$ cat src/rtl/ram_access_arbiter_pkg.sv
// Shared command-RAM definitions: opcodes, widths and arbiter state encoding.
package ram_cmd_pkg;

   localparam int CMD_W  = 10;
   localparam int DATA_W = 8;

   typedef logic [1:0] opcode_t;

   localparam opcode_t OP_WR_ADDR = 2'b00;
   localparam opcode_t OP_WR_DATA = 2'b01;
   localparam opcode_t OP_RD_ADDR = 2'b10;
   localparam opcode_t OP_RD_DATA = 2'b11;

   typedef enum logic [1:0] {
      IDLE    = 2'd0,
      LOCKED  = 2'd1,
      WAIT_RD = 2'd2
   } arb_state_t;

   function automatic opcode_t cmd_op(input logic [CMD_W-1:0] cmd);
      return cmd[CMD_W-1:CMD_W-2];
   endfunction

   // Address opcodes (00, 10) are the only ones that may open a transaction.
   function automatic logic is_addr_op(input logic [CMD_W-1:0] cmd);
      return (cmd_op(cmd) == OP_WR_ADDR) || (cmd_op(cmd) == OP_RD_ADDR);
   endfunction

endpackage

$ cat src/rtl/ram_access_arbiter_if.sv
// Requester, response, RAM and status signals of the command-RAM arbiter.
interface ram_access_arbiter_if;
   import ram_cmd_pkg::*;

   logic              req0_valid;
   logic [CMD_W-1:0]  req0_data;
   logic              req0_ready;
   logic              req1_valid;
   logic [CMD_W-1:0]  req1_data;
   logic              req1_ready;
   logic              rsp0_valid;
   logic              rsp1_valid;
   logic [DATA_W-1:0] rsp_data;
   logic [CMD_W-1:0]  ram_din;
   logic              ram_rx_valid;
   logic [DATA_W-1:0] ram_dout;
   logic              ram_tx_valid;
   logic              busy;
   logic              timeout;

   modport slave (
      input  req0_valid, req0_data, req1_valid, req1_data, ram_dout, ram_tx_valid,
      output req0_ready, req1_ready, rsp0_valid, rsp1_valid, rsp_data,
             ram_din, ram_rx_valid, busy, timeout
   );

   modport master (
      output req0_valid, req0_data, req1_valid, req1_data, ram_dout, ram_tx_valid,
      input  req0_ready, req1_ready, rsp0_valid, rsp1_valid, rsp_data,
             ram_din, ram_rx_valid, busy, timeout
   );

endinterface

$ cat src/rtl/ram_access_arbiter_rr_arbiter2.sv
// Two-way round-robin grant: ptr selects the winner only when both are eligible.
module rr_arbiter2 (
   input  logic [1:0] elig,
   input  logic       ptr,
   output logic [1:0] grant
);

   always_comb begin
      grant    = 2'b00;
      grant[0] = elig[0] & (~elig[1] | ~ptr);
      grant[1] = elig[1] & (~elig[0] |  ptr);
   end

endmodule

$ cat src/rtl/ram_access_arbiter.sv
// Shares the single-port command RAM between two requesters, keeping each
// address/data pair atomic, with lock and read-data timeouts.
//
// state   | meaning
// IDLE    | no owner; address commands compete round-robin, stray data dropped
// LOCKED  | owner holds the RAM between its address and data commands
// WAIT_RD | read-data command forwarded; waiting for ram_tx_valid
module ram_access_arbiter
   import ram_cmd_pkg::*;
#(
   parameter int LOCK_TIMEOUT = 64,
   parameter int RD_TIMEOUT   = 16,
   parameter int TW           = 7
) (
   input  logic                 clk,
   input  logic                 reset,
   ram_access_arbiter_if.slave  bus
);

   localparam logic [TW-1:0] LOCK_LAST = TW'(LOCK_TIMEOUT - 1);
   localparam logic [TW-1:0] RD_LAST   = TW'(RD_TIMEOUT - 1);

   arb_state_t        state, state_nxt;
   logic              owner, owner_nxt;
   logic              rr_ptr, rr_ptr_nxt;
   logic [TW-1:0]     timer, timer_nxt;

   logic [CMD_W-1:0]  ram_din_q, ram_din_nxt;
   logic              ram_rx_valid_q, ram_rx_valid_nxt;
   logic              rsp0_valid_q, rsp0_valid_nxt;
   logic              rsp1_valid_q, rsp1_valid_nxt;
   logic [DATA_W-1:0] rsp_data_q, rsp_data_nxt;
   logic              timeout_q, timeout_nxt;

   logic [1:0]        valid;
   logic [1:0]        addr_elig;
   logic [1:0]        stray;
   logic [1:0]        arb_req;
   logic [1:0]        grant;
   logic [1:0]        ready;
   logic [1:0]        xfer;
   logic [CMD_W-1:0]  win_cmd;
   logic [CMD_W-1:0]  owner_cmd;

   assign valid     = {bus.req1_valid, bus.req0_valid};
   assign addr_elig = valid & {is_addr_op(bus.req1_data), is_addr_op(bus.req0_data)};
   assign stray     = valid & ~addr_elig;
   // Address commands always beat stray data; strays only compete among themselves.
   assign arb_req   = (|addr_elig) ? addr_elig : stray;

   rr_arbiter2 u_rr (
      .elig  (arb_req),
      .ptr   (rr_ptr),
      .grant (grant)
   );

   assign win_cmd   = grant[1] ? bus.req1_data : bus.req0_data;
   assign owner_cmd = owner ? bus.req1_data : bus.req0_data;

   always_comb begin
      ready = 2'b00;
      case (state)
         IDLE:    ready = grant;
         LOCKED:  ready = owner ? 2'b10 : 2'b01;
         default: ready = 2'b00;
      endcase
      if (reset)
         ready = 2'b00;
   end

   assign xfer = valid & ready;

   always_comb begin
      state_nxt        = state;
      owner_nxt        = owner;
      rr_ptr_nxt       = rr_ptr;
      timer_nxt        = timer;
      ram_din_nxt      = ram_din_q;
      ram_rx_valid_nxt = 1'b0;
      rsp0_valid_nxt   = 1'b0;
      rsp1_valid_nxt   = 1'b0;
      rsp_data_nxt     = rsp_data_q;
      timeout_nxt      = 1'b0;

      case (state)
         IDLE: begin
            if (|(xfer & addr_elig)) begin
               owner_nxt        = xfer[1];
               ram_din_nxt      = win_cmd;
               ram_rx_valid_nxt = 1'b1;
               timer_nxt        = '0;
               state_nxt        = LOCKED;
            end
         end

         LOCKED: begin
            if (|xfer) begin
               ram_din_nxt      = owner_cmd;
               ram_rx_valid_nxt = 1'b1;
               case (cmd_op(owner_cmd))
                  OP_WR_DATA: begin
                     state_nxt  = IDLE;
                     rr_ptr_nxt = ~owner;
                  end
                  OP_RD_DATA: begin
                     state_nxt = WAIT_RD;
                     timer_nxt = '0;
                  end
                  default: timer_nxt = '0;
               endcase
            end else if (timer == LOCK_LAST) begin
               timeout_nxt = 1'b1;
               state_nxt   = IDLE;
               rr_ptr_nxt  = ~owner;
            end else begin
               timer_nxt = timer + 1'b1;
            end
         end

         WAIT_RD: begin
            // Data arriving on the expiry cycle still counts as a good read.
            if (bus.ram_tx_valid) begin
               rsp_data_nxt   = bus.ram_dout;
               rsp0_valid_nxt = ~owner;
               rsp1_valid_nxt = owner;
               state_nxt      = IDLE;
               rr_ptr_nxt     = ~owner;
            end else if (timer == RD_LAST) begin
               timeout_nxt = 1'b1;
               state_nxt   = IDLE;
               rr_ptr_nxt  = ~owner;
            end else begin
               timer_nxt = timer + 1'b1;
            end
         end

         default: state_nxt = IDLE;
      endcase
   end

   always_ff @(posedge clk) begin
      if (reset) begin
         state          <= IDLE;
         owner          <= 1'b0;
         rr_ptr         <= 1'b0;
         timer          <= '0;
         ram_din_q      <= '0;
         ram_rx_valid_q <= 1'b0;
         rsp0_valid_q   <= 1'b0;
         rsp1_valid_q   <= 1'b0;
         rsp_data_q     <= '0;
         timeout_q      <= 1'b0;
      end else begin
         state          <= state_nxt;
         owner          <= owner_nxt;
         rr_ptr         <= rr_ptr_nxt;
         timer          <= timer_nxt;
         ram_din_q      <= ram_din_nxt;
         ram_rx_valid_q <= ram_rx_valid_nxt;
         rsp0_valid_q   <= rsp0_valid_nxt;
         rsp1_valid_q   <= rsp1_valid_nxt;
         rsp_data_q     <= rsp_data_nxt;
         timeout_q      <= timeout_nxt;
      end
   end

   assign bus.req0_ready   = ready[0];
   assign bus.req1_ready   = ready[1];
   assign bus.ram_din      = ram_din_q;
   assign bus.ram_rx_valid = ram_rx_valid_q;
   assign bus.rsp0_valid   = rsp0_valid_q;
   assign bus.rsp1_valid   = rsp1_valid_q;
   assign bus.rsp_data     = rsp_data_q;
   assign bus.timeout      = timeout_q;
   assign bus.busy         = (state != IDLE);

endmodule
$ cat src/flat_wrapper.sv
// flat-port wrapper written by rule: the top's interface ports become plain ports
module ram_access_arbiter_flat import ram_cmd_pkg::*;
#(
   parameter int LOCK_TIMEOUT = 64,
   parameter int RD_TIMEOUT   = 16,
   parameter int TW           = 7
)
  (clk, reset, bus_req0_valid, bus_req0_data, bus_req1_valid, bus_req1_data, bus_ram_dout, bus_ram_tx_valid, bus_req0_ready, bus_req1_ready, bus_rsp0_valid, bus_rsp1_valid, bus_rsp_data, bus_ram_din, bus_ram_rx_valid, bus_busy, bus_timeout);
  ram_access_arbiter_if bus_i ();
  input  logic clk;
  input  logic reset;
  input wire logic [$bits(bus_i.req0_valid)-1:0] bus_req0_valid;
  input wire logic [$bits(bus_i.req0_data)-1:0] bus_req0_data;
  input wire logic [$bits(bus_i.req1_valid)-1:0] bus_req1_valid;
  input wire logic [$bits(bus_i.req1_data)-1:0] bus_req1_data;
  input wire logic [$bits(bus_i.ram_dout)-1:0] bus_ram_dout;
  input wire logic [$bits(bus_i.ram_tx_valid)-1:0] bus_ram_tx_valid;
  output wire logic [$bits(bus_i.req0_ready)-1:0] bus_req0_ready;
  output wire logic [$bits(bus_i.req1_ready)-1:0] bus_req1_ready;
  output wire logic [$bits(bus_i.rsp0_valid)-1:0] bus_rsp0_valid;
  output wire logic [$bits(bus_i.rsp1_valid)-1:0] bus_rsp1_valid;
  output wire logic [$bits(bus_i.rsp_data)-1:0] bus_rsp_data;
  output wire logic [$bits(bus_i.ram_din)-1:0] bus_ram_din;
  output wire logic [$bits(bus_i.ram_rx_valid)-1:0] bus_ram_rx_valid;
  output wire logic [$bits(bus_i.busy)-1:0] bus_busy;
  output wire logic [$bits(bus_i.timeout)-1:0] bus_timeout;
  assign bus_i.req0_valid = bus_req0_valid;
  assign bus_i.req0_data = bus_req0_data;
  assign bus_i.req1_valid = bus_req1_valid;
  assign bus_i.req1_data = bus_req1_data;
  assign bus_i.ram_dout = bus_ram_dout;
  assign bus_i.ram_tx_valid = bus_ram_tx_valid;
  assign bus_req0_ready = bus_i.req0_ready;
  assign bus_req1_ready = bus_i.req1_ready;
  assign bus_rsp0_valid = bus_i.rsp0_valid;
  assign bus_rsp1_valid = bus_i.rsp1_valid;
  assign bus_rsp_data = bus_i.rsp_data;
  assign bus_ram_din = bus_i.ram_din;
  assign bus_ram_rx_valid = bus_i.ram_rx_valid;
  assign bus_busy = bus_i.busy;
  assign bus_timeout = bus_i.timeout;
  ram_access_arbiter #(.LOCK_TIMEOUT(LOCK_TIMEOUT), .RD_TIMEOUT(RD_TIMEOUT), .TW(TW)) u_core (.clk(clk), .reset(reset), .bus(bus_i));
endmodule
$ cat config.mk
export PLATFORM = ihp-sg13g2
export DESIGN_NAME = ram_access_arbiter_flat
export DESIGN_NICKNAME = d
export VERILOG_FILES = /design/src/rtl/ram_access_arbiter_pkg.sv /design/src/rtl/ram_access_arbiter_if.sv /design/src/rtl/ram_access_arbiter_rr_arbiter2.sv /design/src/rtl/ram_access_arbiter.sv /design/src/flat_wrapper.sv
export SDC_FILE = /design/constraint.sdc
export NUM_CORES = 1
export LEC_CHECK = 0
export ABC_AREA = 1
export ABC_CLOCK_PERIOD_IN_PS = 1580
export BUFFER_PORTS_ARGS = -buffer_cell sg13g2_buf_2
export CAP_MARGIN = 20
export CORE_UTILIZATION = 53
export DETAILED_ROUTE_END_ITERATION = 10
export HOLD_SLACK_MARGIN = 0.02
export PLACE_DENSITY = 0.81
export SYNTH_ARGS = -nofsm -noshare
export SYNTH_HDL_FRONTEND = slang
export SYNTH_SLANG_ARGS = --single-unit
$ cat constraint.sdc
create_clock -name clk -period 1.58 [get_ports clk]
set_clock_uncertainty 0.2 [all_clocks]
set_input_delay 0.079 -clock clk [delete_from_list [all_inputs] [get_ports clk]]
set_output_delay 0.079 -clock clk [all_outputs]
set_load 0.05 [all_outputs]
# == Word level (Yosys, flattened, before mapping) ==
# Cells that the tools add are included.
# totals
reg_bits,33
inputBits,33
word_cells,100
# op_classes
n_addsub,1
eq_ne,18
n_mux,37
reduce_logical,19
bitwise_logic,15
# op_table
op,count
$mux W7,6
$mux W10,4
$pmux W7 S3,1
$pmux W10 S2,1
$mux W2,8
$mux W1,11
$and A2 B2 Y2,4
$eq A2 B2 Y1 const B,4
$pmux W2 S2,2
$reduce_and A4 Y1,2
$add A7 B1 Y7 const B,1
$eq A7 B4 Y1 const B,1
$eq A7 B6 Y1 const B,1
$logic_not A2 Y1,3
$ne A3 B2 Y1 const B,2
$ne A3 B3 Y1 const B,2
$not A1 Y1,6
$pmux W1 S2,3
$pmux W2 S3,1
$reduce_and A6 Y1,1
$reduce_bool A2 Y1,3
$reduce_or A2 Y1,3
$eq A2 B1 Y1 const B,2
$ne A2 B1 Y1 const B,2
other kinds (11),16

# == Longest topological paths before layout ==
# Gate-level depths: netlist of run 1.
# logic_depth
ltp_word,16
depth_mapped,14
ltp_nobuf,14

# == Modules after synthesis ==
# From an unflattened synthesis of run 1, not the netlist that was laid out.
# hier_totals
cells_unflattened,252
hier_area_um2,3512.6
# modules_own_cells
mod,n_inst,cells_each,area_each_um2
ram_access_arbiter,1,247,3458.2
rr_arbiter2,1,5,54.4

# == Worst setup path after synthesis of run 1 ==
# No wires, ideal clock.
# synth_timing
path_kind,flip-flop to flip-flop
startpoint,reg u_core.state[1]
endpoint,reg u_core.timer[0]
path_stages_with_launch,13
path_buffers,0
arrival_time_ns,1.446
required_time_ns,1.259
slack_ns,-0.187
path_cell_list,dfrbpq_1 -> nor2_2 -> inv_1 -> nor2_1 -> nand2_2 -> a21oi_2 -> nand2_1 -> nand3_1 -> nand2_1 -> nor2_2 -> nand2_2 -> nand2_1 -> nor2b_1
# synth_between
elab_chain_len,8
# synth_lines
element,line,text
"start, declared",ram_access_arbiter.sv:23,"arb_state_t state, state_nxt;"
"start signal, assigned",ram_access_arbiter.sv:154,state <= state_nxt;
$eq A2 B1 Y1 or $logic_not A2 Y1 (tied branches),ram_access_arbiter.sv:62,case (state)
$pmux W2 S2 (*),ram_access_arbiter.sv:62,
$mux W2 (*),ram_access_arbiter.sv:67,if (reset)
via bus_req0_ready,flat_wrapper.sv:18,output wire logic [$bits(bus_i.req0_ready)-1:0] bus_req0_ready;
$and A2 B2 Y2 (*),ram_access_arbiter.sv:71,assign xfer = valid & ready;
$and A2 B2 Y2,ram_access_arbiter.sv:87,if (|(xfer & addr_elig)) begin
$reduce_or A2 Y1,ram_access_arbiter.sv:87,
$ne A2 B1 Y1 (no line),--,
$reduce_and A6 Y1 (no line),--,
"end signal, assigned",ram_access_arbiter.sv:157,timer <= timer_nxt;
"end, declared",ram_access_arbiter.sv:26,"logic [TW-1:0] timer, timer_nxt;"
# The timed path passes the listed nets; every way through them passes the cells marked *.
# A chain may end at the register's enable or synchronous reset.

# == Worst setup path in the final report of run 1 ==
# layout_timing
startpoint,reg u_core.state[1]
endpoint,reg u_core.state[0]
# layout_between
elab_chain_len,8
# layout_lines
element,line
$eq A2 B1 Y1 or $logic_not A2 Y1 (tied branches),"ram_access_arbiter.sv:62, ram_access_arbiter.sv:85"
$pmux W2 S2,ram_access_arbiter.sv:62
$mux W2,ram_access_arbiter.sv:67
$and A2 B2 Y2,ram_access_arbiter.sv:71
$and A2 B2 Y2,ram_access_arbiter.sv:87
$reduce_or A2 Y1,ram_access_arbiter.sv:87
$ne A2 B1 Y1 (no line),--
$reduce_and A4 Y1 (no line),--
# Parallel ways exist; a longest one is shown, timed or not.

==> qor.yml, run 1 <==
status: "finished, violations left"
violations: "setup timing"
nFillCells: 241
wl_metal4_um: 715
setup_slack_ns: -0.0492
core_um2: 6400
clock_path_buffers: 2
num_vias: 2256
slew_viol_final: 0
min_from: "bus_req0_data[9]"
drive_above_1_share: 0.256
tightestPinTransition_ns: 0.383
clkTransAtPathRegs_ns: 0.05
hp-class: "in2reg"
p_int_mw: 1.93
final-seq-area_um2: 1620
leakagePower_nw: 120
synth-seq-cells: 33
dpl-instance-area_um2: 4390
synthToLayoutAreaGrowth_pct: 49.0
synth.distinct_cells: 23
crit_path_frequent_cell: "nand2_1"
synth_top_area_frac: 0.465
yosysMostFrequentCell: "nand2_1"
finalPower_mw: 2.76
min_to: "u_core.bus.ram_din[9]"
worstSetupPathType: "reg2reg"
crit_chain: "nor2_2 -> nand3_1 -> nand2_1 -> nand3_1 -> buf_2 -> nand2_2 -> buf_1 -> nand2_1 -> nand2_1 -> nor3_1 -> nor3_1"
seq_area_frac_synth: 0.465
min_period_over_period: 1.03
num-nets-final: 450
worst_path_max_delay_cell: "dfrbpq_2"
die_y_um: 116
fin_tns_setup_ns: -0.222
route.detailed.drc: 0
antenna_found_initial: 0
arrival_ns: 1.52
metal2_length_um: 4790
start_util: 0.544
cp-end-kind: "flop"
avgSynthCellArea_um2: 13.4
max_stage_delay_ns: 0.21
drt_iter0_drc: 173
grt_max_degree: 9
die_area_um2: 13500
hold-path-cell-count: 4
r2r_setup_slack_ns: -0.05
io_buffer_count: 57
multi_input_area_um2: 1640
viasPerCell: 5.35
p_seq_frac: 0.502
cp_max_fo: 4
fp.dieW_um: 116
reg2regPathDepth: 11
cts.sinks: 33
cts_tree: "built"
ant_nets: 0
start_kind: "flop"
place_ws_ns: -0.0426
yosysWarningCount: 1
syn_inst: 260
htreeDepth: 3
power.clock.fraction: 0.156
grt_pass1_vias: 2142
cts_inserted_buffers: 9
taps: 0
ios: 58
maxCapViolations: 0
switchingPower_mw: 0.830
setup_violations: 10
dp_hpwl_um: 5740
synthFlopType: "dfrbpq_1"
clock.fmax_mhz: 614
grt_remaining_overflow: 0
synth.area.top_cells: "dfrbpq_1 46%, nand2_1 9.6%, a21oi_1 8.6%"
clock_latency_ns: 0.23
routed_wl_um: 8780
routedWlPerCell_um: 20.8
comb_power_share: 0.342
grt_pass1_wl_um: 12900
synthTopCellsByCount: "46 x nand2_1, 33 x a21oi_1, 33 x dfrbpq_1, 33 x inv_1, 22 x nand3_1"
num_antenna_cells: 0
grt_setup_unrepaired: "yes"
r2r_end: "u_core.state[0]"
layout_min_cycle_time_ns: 1.63
slew_headroom: 0.847
metal3_length_um: 3250
ir_drop_mv: 4.02
drv_fanout: 0
hold_violations: 0
dr.pass1.iters: 4
netlist_area_um2: 3480
cts_root_buffer: "buf_4"
p_per_area_nw_per_um2: 532
rows: 21
gp_congestion: 0.521
worstPathRequired_ns: 1.47
r2r-start: "u_core.state[1]"
track_usage: 0.0855
yosysTopAreaCell: "dfrbpq_1"
final_area_um2: 5190
switching_share: 0.301
[cells by family after synthesis]
kind of cell           count (synthesis)  synth area share
buffers and inverters                 45            0.0787
AO/OA/AOI/OAI                         54             0.144
XOR/XNOR                               5            0.0209
multiplexers                           1           0.00521
flip-flops                            33             0.465
AND/OR/NAND/NOR                      121             0.285
other                                  1           0.00209
[power groups by stage]
stage	combinational, mW	sequential [mW]	clock, mW
after global routing	1.03	1.39	0.476
after floorplan	0.476	1.47	0
after detailed placement	0.784	1.39	0
final	0.944	1.38	0.430
after global placement	0.767	1.39	0
after CTS	0.832	1.38	0.439
[critical path: cells and delay by family, from the launching register on]
kind,cells,cell delay (ns)
simple gates,9,0.86
buf+inv,2,0.22
flops,1,0.21
[state kept, by name, indices dropped and copies added (netlist names)]
| signal | count |
|---|---|
| u_core.owner | 1 |
| u_core.timer | 7 |
| u_core.bus.ram_din | 10 |
| u_core.rr_ptr | 1 |
| u_core.bus.rsp1_valid | 1 |
| u_core.bus.rsp_data | 8 |
| u_core.bus.rsp0_valid | 1 |
| u_core.bus.timeout | 1 |
| u_core.bus.ram_rx_valid | 1 |
| u_core.state | 2 |
[routing by layer]
metal | track usage | vias up | share of wire
Metal1 | - | 1147 | -
Metal2 | 0.240 | 999 | 0.55
Metal3 | 0.117 | 106 | 0.37
Metal4 | 0.00351 | 4 | 0.081
Metal5 | 0 | - | 0.0023
[worst max-delay path by stage]
stage	start	to	slack (ns)	cells after the start
2_1_floorplan	u_core.state[0]	u_core.timer[0]	-0.03	12
5_1_grt	u_core.state[1]	u_core.bus.ram_din[6]	-0.14	11
4_1_cts	u_core.timer[1]	u_core.timer[5]	0.004	11
6_report	u_core.state[1]	u_core.state[0]	-0.05	11
3_5_place_dp	u_core.timer[1]	u_core.timer[2]	-0.04	11
3_3_place_gp	u_core.timer[1]	u_core.timer[6]	0.003	11
[cell type report]
cell class                 count  share of cell area
multi-input combinational    181               0.317
sequential                    33               0.313
timing repair buffer         123               0.252
tie                           33              0.0462
inverter                      36              0.0399
clock buffer                   9              0.0252
clock inverter                 7             0.00735
[cell usage in the layout, fill, tap and decap left out, types with 8 or more instances in the layout]
master         synthesis  final
nand2_1               46     36
tiehi                  1     33
inv_1                 33     39
nand2_2                3     13
dfrbpq_1              33     29
nor2_2                 3      8
dlygate4sd3_1          0     27
buf_4                  0      9
buf_1                  5     28
buf_2                  4     65
nand3_1               22     22
nor2_1                21     16
nor2b_1               16     16
o21ai_1               18     18
a21oi_1               33     32
[metrics by stage]
step / std cells / util / hold slack, ns
final: 422 / 0.810 / 0.0585
after global routing: 422 / 0.810 / 0.0426
after CTS: 408 / 0.782 / 0.0239
after detailed placement: 365 / 0.685 / 0.0481
after global placement: 365 / 0.685 / 0.0416
after floorplan: 292 / - / -0.0221
[what timing repair did]
item                                    4_1_cts  5_1_grt
pin swaps                                     0       11
resized for setup                             3       22
endpoints found under the setup margin        7       19
hold buffers                                 27        0
endpoints found under the hold margin        23        0
setup buffers                                 0       14
(Power assumes the default switching activity.)
==> inputs of run 2 (changes only) <==
--- a/config.mk
+++ b/config.mk
@@ -9,6 +9,7 @@
 export ABC_CLOCK_PERIOD_IN_PS = 1580
 export BUFFER_PORTS_ARGS = -buffer_cell sg13g2_buf_2
 export CAP_MARGIN = 20
+export CORE_MARGIN = 25
 export CORE_UTILIZATION = 53
 export DETAILED_ROUTE_END_ITERATION = 10
 export HOLD_SLACK_MARGIN = 0.02
==> run 2 against run 1 <==
Against the previous run:
- combinational power hardly changed
- critical path depth rose by 2
- the run now ends clean
- largest power group unchanged
- non-clock buffer count decreased by 1
- count of clock-buffer cells in the layout unchanged
- via count shrank 2.2%
- hold slack worse by 0.019 ns
==> qor.yml, run 2 (same netlist as run 1, synthesis figures left out) <==
ant_nets: 0  # unchanged
worst_path_max_delay_cell: "dfrbpq_2"  # unchanged
die_y_um: 131  # was 116 um
crit_path_frequent_cell: "nor2_2"  # was nand2_1
dp.cells: 367  # was 365
place_ws_ns: 0.0199  # was -0.0426 ns
cts_inserted_buffers: 9  # unchanged
antenna_found_initial: 0  # unchanged
drv_fanout: 0  # unchanged
final_cell_count_no_fill: 421  # was 422
cp_max_fo: 4  # unchanged
clock.fmax_mhz: 637  # was 614 MHz
p_per_area_nw_per_um2: 531  # was 532 nW/um^2
core_um2: 6360  # was 6400 um^2
slew_viol_final: 0  # unchanged
drive_above_1_share: 0.242  # was 0.256
drt_iter0_drc: 194  # was 173
hold_violations: 0  # unchanged
worstPathRequired_ns: 1.49  # was 1.47 ns
fp.dieW_um: 131  # was 116 um
worstSetupPathType: "reg2reg"  # unchanged
max_stage_delay_ns: 0.21  # about the same
ir_drop_mv: 7.19  # was 4.02 mV
final_cell_mix: "60 x buf_2, 39 x inv_1, 37 x nand2_1, 33 x a21oi_1, 33 x tiehi"  # was 65 x buf_2, 39 x inv_1, 36 x nand2_1, 33 x tiehi, 32 x a21oi_1
route.detailed.drc: 0  # unchanged
final-seq-area_um2: 1620  # about the same
largest_register_ffs: 10  # unchanged
grt_setup_unrepaired: "yes"  # unchanged
num-nets-final: 449  # was 450
grt_pass1_vias: 2060  # was 2142
leakagePower_nw: 115  # was 120 nW
status: "finished, final reports clean"  # was finished, violations left
fin_tns_setup_ns: 0  # was -0.222 ns
die_area_um2: 17200  # was 13500 um^2
io_buffer_count: 57  # unchanged
clock_latency_ns: 0.22  # was 0.23 ns
num_antenna_cells: 0  # unchanged
synthToLayoutAreaGrowth_pct: 48.7  # was 49.0%
final_common_cell: "buf_2"  # unchanged
num_vias: 2207  # was 2256
routed_wl_um: 8800  # was 8780 um
setup_violations: 0  # was 10
htreeDepth: 3  # unchanged
setup_slack_ns: 0.0101  # was -0.0492 ns
arrival_ns: 1.48  # was 1.52 ns
routedWlPerCell_um: 20.9  # was 20.8 um
cp-end-kind: "flop"  # unchanged
final_core_utilization: 0.814  # was 0.810
viasPerCell: 5.24  # was 5.35
nFillCells: 262  # was 241
finalPower_mw: 2.75  # was 2.76 mW
cts_root_buffer: "buf_4"  # unchanged
grt_remaining_overflow: 0  # unchanged
grt_pass1_wl_um: 13300  # was 12900 um
tightestPinTransition_ns: 0.208  # was 0.383 ns
grt_max_degree: 9  # unchanged
crit_chain: "nor2_2 -> inv_4 -> nor2_2 -> nand2_2 -> nand2_1 -> nand3_1 -> nand3_1 -> nor2_2 -> nor2_2 -> buf_2 -> nand3_1 -> nand2_1 -> nor2b_2"  # was nor2_2 -> nand3_1 -> nand2_1 -> nand3_1 -> buf_2 -> nand2_2 -> buf_1 -> nand2_1 -> nand2_1 -> nor3_1 -> nor3_1
dr.pass1.iters: 4  # unchanged
start_kind: "flop"  # unchanged
maxCapViolations: 0  # unchanged
cts_tree: "built"  # unchanged
multi_input_area_um2: 1640  # about the same
taps: 0  # unchanged
slew_headroom: 0.917  # was 0.847
crit_family: "simple AND/OR/NAND/NOR gates"  # unchanged
track_usage: 0.0688  # was 0.0855
layout_min_cycle_time_ns: 1.57  # was 1.63 ns
min_period_over_period: 0.994  # was 1.03
clkTransAtPathRegs_ns: 0.04  # was 0.05 ns
gp_congestion: 0.521  # about the same
hp-class: "in2reg"  # unchanged
start_util: 0.547  # was 0.544
ios: 58  # unchanged
path_buf_inv: 2  # unchanged
dp_hpwl_um: 6160  # was 5740 um
clock_path_buffers: 2  # unchanged
cts.sinks: 33  # unchanged
rows: 21  # unchanged
==> run 2: report_power, final <==
| group | switching [mW] | internal (mW) |
|---|---|---|
| Clock | 0.211 | 0.222 |
| Combinational | 0.545 | 0.398 |
| Sequential | 0.0525 | 1.32 |
| Total | 0.808 | 1.94 |
==> run 2: area by class of cell <==
cell class | instances | share of cell area
Multi-Input combinational cell | 181 | 0.318
Sequential cell | 33 | 0.313
Tie cell | 33 | 0.0463
Clock buffer | 9 | 0.0252
Clock inverter | 7 | 0.00736
Inverter | 36 | 0.0400
Timing Repair Buffer | 122 | 0.251
==> run 2: repair_timing <==
item,CTS,global route
hold buffers,29,0
endpoints found under the setup margin,0,20
setup buffers,0,9
hold endpoints to repair,25,0
resized for setup,0,18
==> run 2: worst paths after layout <==
kind,startpoint,end,slack (ns),cells past startpoint
max reg2reg,u_core.state[0],u_core.timer[3],0.01,13
min,bus_req0_data[8],u_core.bus.ram_din[8],0.04,5
min reg2reg,u_core.timer[2],u_core.timer[2],0.11,2
max,u_core.state[0],u_core.timer[3],0.01,13
==> run 2: through the flow <==
step | hold WS (ns) | area (um^2)
6_report | 0.0400 | 5180
5_1_grt | 0.0430 | 5180
4_1_cts | 0.0250 | 5050
3_5_place_dp | 0.0453 | 4410
3_3_place_gp | 0.0458 | 4410
2_1_floorplan | -0.0221 | 3730
==> run 2: routing by layer <==
metal   GRT usage  part of all wire  up-vias  routed length [um]
Metal1          -                 -     1152                   -
Metal2      0.199              0.56      946                4950
Metal3     0.0895              0.36      109                3210
Metal4          0             0.073        0                 640
Metal5          0                 0        -                   0
==> run 2: worst reg2reg max path, stage by stage, from the launching register on <==
cell      delay, ns
dfrbpq_2       0.21
nor2_2         0.12
inv_4          0.04
nor2_2         0.06
nand2_2        0.07
nand2_1        0.04
nand3_1        0.13
nand3_1        0.12
nor2_2         0.06
nor2_2         0.11
buf_2          0.12
nand3_1        0.08
nand2_1        0.07
nor2b_2        0.04
==> inputs of run 3 (changes only) <==
--- a/config.mk
+++ b/config.mk
@@ -14,6 +14,7 @@
 export DETAILED_ROUTE_END_ITERATION = 10
 export HOLD_SLACK_MARGIN = 0.02
 export PLACE_DENSITY = 0.81
+export SETUP_SLACK_MARGIN = 0.2
 export SYNTH_ARGS = -nofsm -noshare
 export SYNTH_HDL_FRONTEND = slang
 export SYNTH_SLANG_ARGS = --single-unit
==> run 3 against run 2 <==
Against the previous run:
- routed wire length rose by 18%
- the flow now finishes with violations (setup timing)
- via count rose by 13%
- register-to-register slack got worse by 0.04 ns
- highest routed layer unchanged
- setup slack got worse by 0.037 ns
- hold slack improved by 0.0069 ns
- sequential power barely moved
- critical path depth fell by 1
- count of clock-buffer cells in the layout did not move
- largest cell class unchanged
==> qor.yml, run 3 (same netlist as run 1, synthesis figures left out) <==
arrival_ns: 1.51  # was 1.48 ns
clock_path_buffers: 2  # unchanged
min_to: "u_core.bus.ram_din[8]"  # unchanged
track_usage: 0.0780  # was 0.0688
ios: 58  # unchanged
io_buffer_count: 57  # unchanged
largest_register_ffs: 10  # unchanged
clock.fmax_mhz: 622  # was 637 MHz
synthToLayoutAreaGrowth_pct: 57.0  # was 48.7%
min_from: "bus_req0_data[8]"  # unchanged
tightestPinTransition_ns: 0.213  # was 0.208 ns
hold-path-cell-count: 5  # unchanged
die_y_um: 131  # unchanged
setup_violations: 8  # was 0
dp_hpwl_um: 6080  # was 6160 um
clock_latency_ns: 0.22  # about the same
grt_setup_unrepaired: "yes"  # unchanged
dpl-instance-area_um2: 4390  # was 4410 um^2
die_area_um2: 17200  # unchanged
hp-class: "in2reg"  # unchanged
ir_drop_mv: 6.50  # was 7.19 mV
core_um2: 6360  # unchanged
routedWlPerCell_um: 23.5  # was 20.9 um
route.detailed.drc: 0  # unchanged
cts.sinks: 33  # unchanged
clkTransAtPathRegs_ns: 0.04  # about the same
cts_root_buffer: "buf_4"  # unchanged
viasPerCell: 5.62  # was 5.24
antenna_found_initial: 0  # unchanged
multi_input_area_um2: 1710  # was 1640 um^2
drive_above_1_share: 0.289  # was 0.242
p_per_area_nw_per_um2: 533  # was 531 nW/um^2
htreeDepth: 3  # unchanged
final-seq-area_um2: 1630  # was 1620 um^2
r2r_end: "u_core.timer[6]"  # was u_core.timer[3]
dr.pass1.iters: 4  # unchanged
leakagePower_nw: 109  # was 115 nW
setup_slack_ns: -0.0270  # was 0.0101 ns
maxCapViolations: 0  # unchanged
num-nets-final: 471  # was 449
grt_max_degree: 9  # unchanged
cp_max_fo: 8  # was 4
final_common_cell: "buf_2"  # unchanged
routed_wl_um: 10400  # was 8800 um
cts_inserted_buffers: 9  # unchanged
rows: 21  # unchanged
hold_violations: 0  # unchanged
ant_nets: 0  # unchanged
final_cell_mix: "65 x buf_2, 45 x buf_1, 38 x inv_1, 33 x tiehi, 32 x nand2_1"  # was 60 x buf_2, 39 x inv_1, 37 x nand2_1, 33 x a21oi_1, 33 x tiehi
fp.dieW_um: 131  # unchanged
status: "finished, violations left"  # was finished, final reports clean
nFillCells: 201  # was 262
final_area_um2: 5460  # was 5180 um^2
reg2regPathDepth: 12  # was 13
r2r_setup_slack_ns: -0.03  # was 0.01 ns
grt_pass1_wl_um: 15000  # was 13300 um
cts_tree: "built"  # unchanged
drt_iter0_drc: 269  # was 194
layout_min_cycle_time_ns: 1.61  # was 1.57 ns
min_period_over_period: 1.02  # was 0.994
taps: 0  # unchanged
fin_worst_hold_slack_ns: 0.0469  # was 0.0400 ns
num_vias: 2491  # was 2207
finalPower_mw: 2.91  # was 2.75 mW
worstSetupPathType: "reg2reg"  # unchanged
worstPathRequired_ns: 1.49  # about the same
gp_congestion: 0.518  # was 0.521
r2r-start: "u_core.state[1]"  # was u_core.state[0]
start_util: 0.547  # unchanged
start_kind: "flop"  # unchanged
fin_tns_setup_ns: -0.107  # was 0 ns
place_ws_ns: -0.0263  # was 0.0199 ns
drv_fanout: 0  # unchanged
cp-end-kind: "flop"  # unchanged
slew_headroom: 0.915  # was 0.917
grt_remaining_overflow: 0  # unchanged
violations: "setup timing"
slew_viol_final: 0  # unchanged
grt_pass1_vias: 2260  # was 2060
num_antenna_cells: 0  # unchanged
run 3: cell count changes in the layout (fill, tap and decap cells not counted), sizes merged:
| cell | delta |
|---|---|
| buf | +22 |
run 3: final cells by class:
type | instances | area share
tie cells | 33 | 0.0438
clock inverters | 7 | 0.00697
inverters | 36 | 0.0382
repair buffers | 144 | 0.276
multi-input cells | 181 | 0.314
flip-flops and latches | 33 | 0.297
clock buffers | 9 | 0.0239
run 3: timing repair:
action | 4_1_cts | 5_1_grt
hold endpoints to repair | 23 | 0
setup buffers | 21 | 13
pin swaps | 11 | 13
resized for setup | 16 | 32
hold buffers | 29 | 0
endpoints found under the setup margin | 25 | 31
run 3: report_power, final:
group | switching [mW] | internal, mW | total [mW]
clock | 0.216 | 0.222 | 0.438
sequential | 0.0559 | 1.33 | 1.38
combinational | 0.629 | 0.463 | 1.09
run 3: per-layer routing:
layer   GRT usage  vias to the layer above  routed length, um
Metal5          0                        -                  0
Metal4    0.00343                        0               1230
Metal3     0.0946                      176               3530
Metal2      0.231                     1125               5640
Metal1          -                     1190                  -
run 3: worst max path at each step:
| stage | startpoint | endpoint | slack (ns) |
|---|---|---|---|
| finish | u_core.state[1] | u_core.timer[6] | -0.03 |
| global route | u_core.state[1] | u_core.rr_ptr | -0.14 |
| CTS | u_core.state[1] | u_core.timer[0] | 0.07 |
| detailed placement | u_core.timer[1] | u_core.timer[1] | -0.03 |
| global placement | u_core.state[0] | u_core.timer[0] | 0.02 |
| floorplan | u_core.state[0] | u_core.timer[0] | -0.03 |
run 3: critical path, cell delays in order, from the launching register on:
cell,delay (ns)
dfrbpq_2,0.21
buf_1,0.08
nor2_2,0.08
nand2_1,0.13
nand2_2,0.06
nand3_1,0.14
nand3_1,0.14
nor2_2,0.07
nor2_2,0.10
buf_8,0.11
nand3_1,0.09
nand2_1,0.05
nor2b_1,0.04
run 3: stage by stage:
stage          std cells   util
6_report             443  0.859
3_3_place_gp         364  0.689
5_1_grt              443  0.859
2_1_floorplan        292      -
4_1_cts              430  0.822
3_5_place_dp         364  0.689
